===== src/rtl/conv2d_tile_engine.sv =====
// Strided valid-mode 2-D convolution of one tile with one kernel, plus bias and output saturation.
// Products are issued to LANES external DSPs. Define CONV_RELU_EN to clamp negative results to zero.
module conv2d_tile_engine #(
  parameter int DATA_W  = 8,
  parameter int IN_DIM  = 6,
  parameter int K_DIM   = 3,
  parameter int STRIDE  = 1,
  parameter int LANES   = 5,
  parameter int DSP_LAT = 1,
  parameter int ACC_W   = 32,
  parameter int OUT_W   = 16,
  localparam int OUT_DIM = (IN_DIM - K_DIM) / STRIDE + 1
) (
  input  logic                              clk,
  input  logic                              rst,
  input  logic                              start,
  input  logic signed [ACC_W-1:0]           bias,
  input  logic [IN_DIM*IN_DIM*DATA_W-1:0]   input_tile,
  input  logic [K_DIM*K_DIM*DATA_W-1:0]     kernel,
  output logic [OUT_DIM*OUT_DIM*OUT_W-1:0]  c_out,
  output logic [LANES*18-1:0]               dsp_a,
  output logic [LANES*18-1:0]               dsp_b,
  output logic                              dsp_ce,
  input  logic [LANES*37-1:0]               dsp_p,
  output logic                              busy,
  output logic                              done
);
  localparam int KK    = K_DIM * K_DIM;
  localparam int BEATS = (KK + LANES - 1) / LANES;
  localparam int NPIX  = OUT_DIM * OUT_DIM;
  localparam int BW    = $clog2(BEATS + 1);
  localparam int DW    = $clog2(OUT_DIM + 1);
  localparam int PW    = $clog2(NPIX + 1);

  localparam logic [1:0] S_IDLE  = 2'd0;
  localparam logic [1:0] S_ISSUE = 2'd1;
  localparam logic [1:0] S_DRAIN = 2'd2;
  localparam logic [1:0] S_DONE  = 2'd3;

  localparam logic signed [ACC_W-1:0] SAT_MAX = ACC_W'((longint'(1) <<< (OUT_W - 1)) - 1);
  localparam logic signed [ACC_W-1:0] SAT_MIN = ~SAT_MAX;

  if ((IN_DIM - K_DIM) % STRIDE != 0 || K_DIM > IN_DIM || DATA_W > 18 || DSP_LAT < 1) begin : g_bad_cfg
    $error("conv2d_tile_engine: illegal parameter combination");
  end

  logic [1:0]                       state;
  logic [IN_DIM*IN_DIM*DATA_W-1:0]  in_r;
  logic [KK*DATA_W-1:0]             ker_r;
  logic signed [ACC_W-1:0]          bias_r, acc, beat_sum, total;
  logic signed [36:0]               p_el;
  logic [BW-1:0]                    beat;
  logic [DW-1:0]                    row, col;
  logic [PW-1:0]                    wr_pix;
  logic [DSP_LAT-1:0]               vld_sr, first_sr, last_sr;
  logic                             beat_last, issue_done, ret_vld, ret_first, ret_last;

  assign dsp_ce     = (state == S_ISSUE);
  assign busy       = (state == S_ISSUE) || (state == S_DRAIN);
  assign done       = (state == S_DONE);
  assign beat_last  = (beat == BW'(BEATS - 1));
  assign issue_done = dsp_ce && beat_last && (row == DW'(OUT_DIM - 1)) && (col == DW'(OUT_DIM - 1));
  assign ret_vld    = vld_sr[DSP_LAT-1];
  assign ret_first  = first_sr[DSP_LAT-1];
  assign ret_last   = last_sr[DSP_LAT-1];
  assign total      = (ret_first ? bias_r : acc) + beat_sum;

  // NOTE: every always_comb output gets a default first so no latch is inferred.
  always_comb begin : operand_mux
    int k, ir, ic;
    logic signed [DATA_W-1:0] a_el, b_el;
    dsp_a = '0;
    dsp_b = '0;
    k = 0; ir = 0; ic = 0;
    a_el = '0; b_el = '0;
    if (state == S_ISSUE) begin
      for (int l = 0; l < LANES; l++) begin
        k = int'(beat) * LANES + l;
        if (k < KK) begin
          ir   = int'(row) * STRIDE + k / K_DIM;
          ic   = int'(col) * STRIDE + k % K_DIM;
          a_el = in_r[(ir * IN_DIM + ic) * DATA_W +: DATA_W];
          b_el = ker_r[k * DATA_W +: DATA_W];
          dsp_a[l*18 +: 18] = 18'(a_el);
          dsp_b[l*18 +: 18] = 18'(b_el);
        end
      end
    end
  end

  always_comb begin : lane_sum
    beat_sum = '0;
    p_el     = '0;
    for (int l = 0; l < LANES; l++) begin
      p_el     = dsp_p[l*37 +: 37];
      beat_sum = beat_sum + ACC_W'(p_el);
    end
  end

  function automatic logic [OUT_W-1:0] clamp(input logic signed [ACC_W-1:0] v);
    logic [OUT_W-1:0] r;
    if (v > SAT_MAX)      r = SAT_MAX[OUT_W-1:0];
    else if (v < SAT_MIN) r = SAT_MIN[OUT_W-1:0];
    else                  r = v[OUT_W-1:0];
`ifdef CONV_RELU_EN
    if (v[ACC_W-1]) r = '0;
`else
`endif
    return r;
  endfunction

  // NOTE: the job snapshot has no reset; it is only consumed after start has loaded it.
  always_ff @(posedge clk) begin
    if (state == S_IDLE && start) begin
      in_r   <= input_tile;
      ker_r  <= kernel;
      bias_r <= bias;
    end
  end

  // NOTE: sequential state uses non-blocking assignments only.
  always_ff @(posedge clk or posedge rst) begin
    if (rst) begin
      state    <= S_IDLE;
      beat     <= '0;
      row      <= '0;
      col      <= '0;
      wr_pix   <= '0;
      acc      <= '0;
      c_out    <= '0;
      vld_sr   <= '0;
      first_sr <= '0;
      last_sr  <= '0;
    end else begin
      vld_sr[0]   <= dsp_ce;
      first_sr[0] <= dsp_ce && (beat == '0);
      last_sr[0]  <= dsp_ce && beat_last;
      for (int i = 1; i < DSP_LAT; i++) begin
        vld_sr[i]   <= vld_sr[i-1];
        first_sr[i] <= first_sr[i-1];
        last_sr[i]  <= last_sr[i-1];
      end

      // Returns arrive in issue order, so a running write index addresses the pixel.
      if (ret_vld) acc <= total;
      if (ret_vld && ret_last) begin
        c_out[int'(wr_pix)*OUT_W +: OUT_W] <= clamp(total);
        wr_pix <= wr_pix + 1'b1;
      end

      case (state)
        S_IDLE: begin
          if (start) begin
            state  <= S_ISSUE;
            beat   <= '0;
            row    <= '0;
            col    <= '0;
            wr_pix <= '0;
          end
        end
        S_ISSUE: begin
          if (beat_last) begin
            beat <= '0;
            if (col == DW'(OUT_DIM - 1)) begin
              col <= '0;
              row <= row + 1'b1;
            end else begin
              col <= col + 1'b1;
            end
          end else begin
            beat <= beat + 1'b1;
          end
          if (issue_done) state <= S_DRAIN;
        end
        S_DRAIN: if (ret_vld && ret_last && wr_pix == PW'(NPIX - 1)) state <= S_DONE;
        S_DONE:  state <= S_IDLE;
        default: state <= S_IDLE;
      endcase
    end
  end
endmodule


===== config.mk =====
export PLATFORM = asap7
export DESIGN_NAME = conv2d_tile_engine
export DESIGN_NICKNAME = d
export VERILOG_FILES = /design/src/rtl/conv2d_tile_engine.sv
export SDC_FILE = /design/constraint.sdc
export NUM_CORES = 2
export LEC_CHECK = 0
export ABC_AREA = 1
export BUFFER_PORTS_ARGS = -buffer_cell BUFx2_ASAP7_75t_R
export CORE_MARGIN = 1
export CORE_UTILIZATION = 40
export CORNER = BC
export CTS_CLUSTER_DIAMETER = 10
export DETAILED_ROUTE_END_ITERATION = 10
export GPL_TIMING_DRIVEN = 0
export SETUP_SLACK_MARGIN = 15.0
export SLEW_MARGIN = 20
export SYNTH_ARGS = -nofsm -noshare
export SYNTH_HDL_FRONTEND = slang
export SYNTH_SLANG_ARGS = --single-unit

===== constraint.sdc =====
# times in ps, capacitances in fF
create_clock -name clk -period 680 [get_ports clk]
set_input_delay 34 -clock clk [delete_from_list [all_inputs] [get_ports clk]]
set_output_delay 34 -clock clk [all_outputs]
set_load 2 [all_outputs]

# Word level (Yosys, flattened, before mapping)
# Cells that the tools add are included.
# op_classes
addsub,29
mul,6
n_div,10
n_lt_le_gt_ge,7
eq_ne,12
n_shift,12
mux,34
reduce_logical,15
# ops
cell,count
288-bit by 32-bit variable part select with 8-bit output,5
72-bit by 32-bit variable part select with 8-bit output,4
256-bit bitwise mux,1
16-bit by 33-bit variable shift with 256-bit output (first input constant),1
16-bit by 33-bit variable part select with 256-bit output,1
18-bit 2-to-1 mux,10
90-bit 2-to-1 mux,2
32-bit adder,5
4-bit by 32-bit adder with 32-bit output,5
32-bit by 3-bit divider with 32-bit output (second input constant),5
32-bit by 3-bit modulo with 32-bit output (second input constant),5
32-bit by 3-bit multiplier with 28-bit output (second input constant),5
29-bit adder,5
4-bit by 29-bit adder with 29-bit output,5
32-bit by 5-bit < comparator with 1-bit output (second input constant),4
72-bit by 10-bit variable part select with 8-bit output,1
32-bit by 3-bit adder with 32-bit output (second input constant),2
16-bit 2-to-1 mux,3
9-bit negator with 33-bit output,1
32-bit by 2-bit adder with 32-bit output (second input constant),1
32-bit by 16-bit greater-than comparator with 1-bit output (second input constant),1
32-bit by 16-bit < comparator with 1-bit output (second input constant),1
32-bit 2-to-1 mux,1
3-bit 2-to-1 mux,5
24 further kinds,46
# word_totals
regBits,698
input_bits,580
out_inout_bits,439
wordCells,138

# Logic depth before layout (Yosys ltp)
# logic_depth
depth_word,11
depth_mapped,29
depth_no_buf,25

# Least setup slack after synthesis
# OpenSTA, ideal clock, no wires.
# synth_path
path_kind,register to register
from,register first_sr
to,register c_out[2]
setup_time_ps,7.1
t_arrival_ps,571.3
required_time_ps,672.9
path_slack_ps,101.6
path_stages_with_launch,30
n_path_buf,4
synth_period_minus_slack_ps,578.4
path_cell_list,DFFASRHQNx1 -> BUFx2 -> BUFx2 -> NOR2x1 -> AO21x1 -> FAx1 -> INVx1 -> FAx1 -> INVx1 -> FAx1 -> INVx1 -> FAx1 -> INVx1 -> NAND2x1 -> AOI21x1 -> AOI21x1 -> INVx1 -> NAND2x1 -> INVx1 -> OAI21x1 -> NAND2x1 -> NOR2x1 -> NAND2x1 -> NOR2x1 -> AOI21x1 -> BUFx6f -> INVx4 -> AOI21x1 -> BUFx6f -> AOI21x1
# synth_between
elab_chain_cells,8
elab_cells_between_ends,9
cone_classes,add/sub: 1; order compare: 2; shift: 1; mux: 5
# synth_rtl
item,line_no,rtl
start: declaration,55,"logic [DSP_LAT-1:0] vld_sr, first_sr, last_sr;"
start signal: indexed assignment,140,first_sr[i] <= first_sr[i-1];
32-bit 2-to-1 mux (*),66,assign total = (ret_first ? bias_r : acc) + beat_sum;
32-bit adder (*),66,
32-bit by 16-bit < comparator with 1-bit output,103,else if (v < SAT_MIN) r = SAT_MIN[OUT_W-1:0];
16-bit 2-to-1 mux,103,
16-bit 2-to-1 mux (*),102,if (v > SAT_MAX) r = SAT_MAX[OUT_W-1:0];
16-bit 2-to-1 mux (*),146,if (ret_vld && ret_last) begin
16-bit by 33-bit variable part select with 256-bit output (*),147,c_out[int'(wr_pix)*OUT_W +: OUT_W] <= clamp(total);
256-bit bitwise mux (*),147,
end signal: indexed assignment,147,
end: declaration,20,"output logic [OUT_DIM*OUT_DIM*OUT_W-1:0] c_out,"
# Every way passes the cells marked *; elsewhere a longest branch is shown, timed or not. The select of a mux whose other input is x is not followed.
# A chain may end at the register's enable or synchronous reset.

# Final worst setup path
# layout_path
from,register beat[1]
to,output dsp_a[51]
# layout_between
elab_chain_cells,9
elab_cells_between_ends,12
cone_classes,add/sub: 4; mul: 2; div: 2; order compare: 1; shift: 1; mux: 2
# layout_rtl
item,line_no,rtl
start: declaration,52,logic [BW-1:0] beat;
start signal: assignment,171,beat <= beat + 1'b1;
2-bit by 3-bit multiplier with 5-bit output (*),78,k = int'(beat) * LANES + l;
32-bit by 3-bit adder with 32-bit output (*),78,
32-bit by 3-bit divider with 32-bit output,80,ir = int'(row) * STRIDE + k / K_DIM;
4-bit by 32-bit adder with 32-bit output,80,
32-bit by 3-bit multiplier with 28-bit output,82,a_el = in_r[(ir * IN_DIM + ic) * DATA_W +: DATA_W];
29-bit adder,82,
288-bit by 32-bit variable part select with 8-bit output,82,
18-bit 2-to-1 mux (*),79,if (k < KK) begin
90-bit 2-to-1 mux (*),76,if (state == S_ISSUE) begin
end: declaration,21,"output logic [LANES*18-1:0] dsp_a,"
# Every way passes the cells marked *; elsewhere a longest branch is shown, timed or not.

==> results.json <==
{
  "status": "completed",
  "slowest_delay_ps": 47,
  "fillerInstances": 9670,
  "wl_per_cell_um": 3.18,
  "cp_top_family": "buffers and inverters",
  "grt_pass1_vias": 64400,
  "crit_type": "reg2out",
  "cts_tree": "done",
  "hold_viol_final": 0,
  "critPathRequiredTime_ps": 646,
  "die-area_sq_um": 1990,
  "synth_warnings": 1,
  "crit_chain": "BUFx4f -> INVx5 -> NOR2x1 -> OA22x2 -> BUFx2 -> FAx1 -> NOR2x1 -> FAx1 -> INVx1 -> FAx1 -> BUFx2 -> AND2x2 -> BUFx2 -> BUFx3 -> AOI22x1 -> AO21x1 -> AO21x1 -> AOI21x1 -> BUFx2 -> BUFx2",
  "place_area_sq_um": 827,
  "area_growth_pct": 34.0,
  "rsz0062_at_grt": "no",
  "pre_cts_slack_ps": -14.1,
  "syn_inst": 6255,
  "critPathBufInv": 9,
  "drtAntennaViolNets": 0,
  "rows": 157,
  "viasPerCell": 7.46,
  "r2r_slack_ps": 40,
  "critPathCaptureType": "output pin",
  "power_mw": 10.8,
  "ios": 1019,
  "vias": 72300,
  "fin_tns_setup_ps": 0,
  "die_y_um": 44.7,
  "synth_seq_cells": 698,
  "min-delay-start": "input_tile[281]",
  "cts_sinks": 698,
  "start_util_pct": 40.3,
  "track_usage_pct": 17.8,
  "path_common_cell": "BUFx2",
  "dr.first_iter.drc_count": 1569,
  "cp.arrival_ps": 611,
  "core_sq_um": 1810,
  "grt_max_degree": 47,
  "routed_wl_um": 30900,
  "finalNonFillerCells": 9697,
  "cts_buffers": 43,
  "maxCapViolCount": 0,
  "min_path_type": "in2reg",
  "postLayoutCellArea_sq_um": 975,
  "cts_buffer_depth": 3,
  "synth_top_flop_cell": "DFFHQNx1",
  "seq_area_frac_synth_pct": 31.6,
  "setup_violations": 0,
  "holdWs_ps": 10.1,
  "synth_cell_types": 45,
  "reg2reg_depth": 25,
  "p_leak_nw": 691,
  "grt_pass1_wl_um": 42500,
  "cp_slowest_cell": "FAx1",
  "postSynth.asyncResetShare_pct": 43.8,
  "start_kind": "register",
  "period_share_pct": 94.9,
  "syn_avg_cell_area_sq_um": 0.116,
  "dpl.cell_count": 7953,
  "dr_wl_m4_um": 4560,
  "period_needed_ps": 645,
  "fin_util_pct": 54.0,
  "n_antenna_cell": 0,
  "hpwl_um": 24100,
  "syn_area_sq_um": 728,
  "wl_m2_um": 9670,
  "clkTransAtPathRegs_ps": 12,
  "setup_ws_ps": 34.7,
  "holdPathEnd": "in_r[281]$_DFFE_PP_",
  "layout-drive-gt1-share_pct": 41.6,
  "max_slew_margin_pct": 65.8,
  "io_buffers": 993,
  "num-nets-final": 9997,
  "m3_length_um": 14600,
  "rr_startpoint": "first_sr$_DFF_PP0_",
  "hold_path_depth": 5,
  "worst_clock_skew_ps": 10.7,
  "grt_overflow": 0,
  "crit_fanout": 11,
  "max_clock_freq_mhz": 1550,
  "place.gp.congestion": 0.725,
  "htree_levels": 2,
  "cts-root-buf": "BUFx16f",
  "drc": 0,
  "worstMarginPinSlew_ps": 110,
  "vdd_ir_drop_max_mv": 13.6,
  "maxSlewViolCount": 0,
  "r2r_end": "c_out[57]$_DFFE_PP0P_",
  "dr.pass1.iters": 5,
  "dieWidth_um": 44.7,
  "clk_latency_ps": 80,
  "powerDensity_nw_per_um2": 11100
}
logic make-up after synthesis:
| family | share of synthesized area, % |
|---|---|
| other cells | 0.00601 |
| fa+ha+maj | 4.06 |
| flops | 31.6 |
| buf+inv | 10.7 |
| xor+xnor | 2.47 |
| compound gates | 30.6 |
| simple gates | 20.6 |
sequential cells by signal, summed over array words and instances, names as in the netlist, 2 cells and up:
| signal | cells |
|---|---|
| in_r | 288 |
| row | 3 |
| ker_r | 72 |
| acc | 32 |
| beat | 2 |
| state | 2 |
| col | 3 |
| wr_pix | 5 |
| bias_r | 32 |
| c_out | 256 |
worst max path at each step:
stage	endpoint	from	slack, ps	cells after the start
after floorplan	acc[0]$_DFFE_PP0P_	rst	61	1
after global placement	acc[28]$_DFFE_PP0P_	rst	-141	2
after detailed placement	c_out[34]$_DFFE_PP0P_	first_sr$_DFF_PP0_	-14	29
after CTS	c_out[147]$_DFFE_PP0P_	first_sr$_DFF_PP0_	15	25
after global routing	c_out[113]$_DFFE_PP0P_	first_sr$_DFF_PP0_	13	30
final	dsp_a[51]	beat[1]$_DFFE_PP0P_	35	20
metal layers:
| layer | GRT usage [%] | vias to the layer above | share of wire, % |
|---|---|---|---|
| M1 | - | 25500 | - |
| M2 | 36.2 | 38900 | 31 |
| M3 | 36.3 | 6629 | 47 |
| M4 | 8.22 | 1268 | 15 |
| M5 | 6.12 | 59 | 5.9 |
| M6 | 0.144 | 24 | 0.14 |
| M7 | 0.642 | - | 0.44 |
worst reg2reg max path: cells and delay by family (launching register included):
kind | cells | stage delay (ps)
DFF | 1 | 39
AOI/OAI and AO/OA | 5 | 100
buffers and inverters | 6 | 141
xor gates and xnor gates | 2 | 58
adders and majority gates | 3 | 127
and+or+nand+nor | 9 | 170
cells in the final DEF (no fill, tap or decap), types with 6 or more instances in the layout:
master	instances
BUFx2	3093
AO21x1	1182
NOR2x1	954
INVx1	873
NAND2x1	513
DFFHQNx1	392
OA21x2	320
DFFASRHQNx1	306
TIEHIx1	306
AOI21x1	300
OAI21x1	249
FAx1	144
AO32x1	81
XOR2x2	76
BUFx3	73
AND3x1	58
OA211x2	57
AND2x2	45
BUFx24	39
XNOR2x2	36
NAND2x2	23
NOR2x2	21
AOI22x1	20
OR2x2	17
NAND3x1	14
BUFx16f	12
AO221x1	11
INVx2	10
BUFx6f	9
OR5x1	8
INVx3	7
BUFx4f	6
timing repair:
action,in CTS,in global routing
gates resized for setup,0,5
setup endpoints to repair,205,240
hold buffers,1605,0
pin swaps,6,26
setup buffers,8,55
hold endpoints to repair,449,0
cell type report:
cell class                      instances  area, sq um  area share [%]
Buffer                                517         38.7            3.97
Clock buffer                           57         20.6            2.11
Clock inverter                         19         4.39           0.450
Inverter                              887         39.1            4.01
Multi-Input combinational cell       4152          420            43.1
Sequential cell                       698          230            23.6
Tap cell                              393         11.5            1.18
Tie cell                              306         13.4            1.37
Timing Repair Buffer                 2668          197            20.2
cells in the mapped netlist (8+ instances only):
cell type	n	share of area [%]
AND2x2	45	0.54
AND3x1	58	0.70
AO21x1	1182	14
AO221x1	11	0.22
AO32x1	81	1.3
AOI21x1	300	4.8
AOI22x1	20	0.40
BUFx2	493	4.9
BUFx3	9	0.11
DFFASRHQNx1	306	16
DFFHQNx1	392	16
FAx1	144	4.0
INVx1	875	5.3
INVx2	9	0.072
NAND2x1	513	6.2
NAND2x2	23	0.46
NAND3x1	14	0.31
NOR2x1	955	11
NOR2x2	20	0.40
OA211x2	57	0.91
OA21x2	320	4.5
OAI21x1	249	4.0
OR2x2	17	0.20
OR5x1	8	0.13
XNOR2x2	36	0.79
XOR2x2	76	1.7
power breakdown:
group	switching, mW	internal [mW]
clock network	0.663	0.947
logic	5.01	2.61
registers	0.0383	1.57
total	5.71	5.13
(Power assumes the default switching activity.)
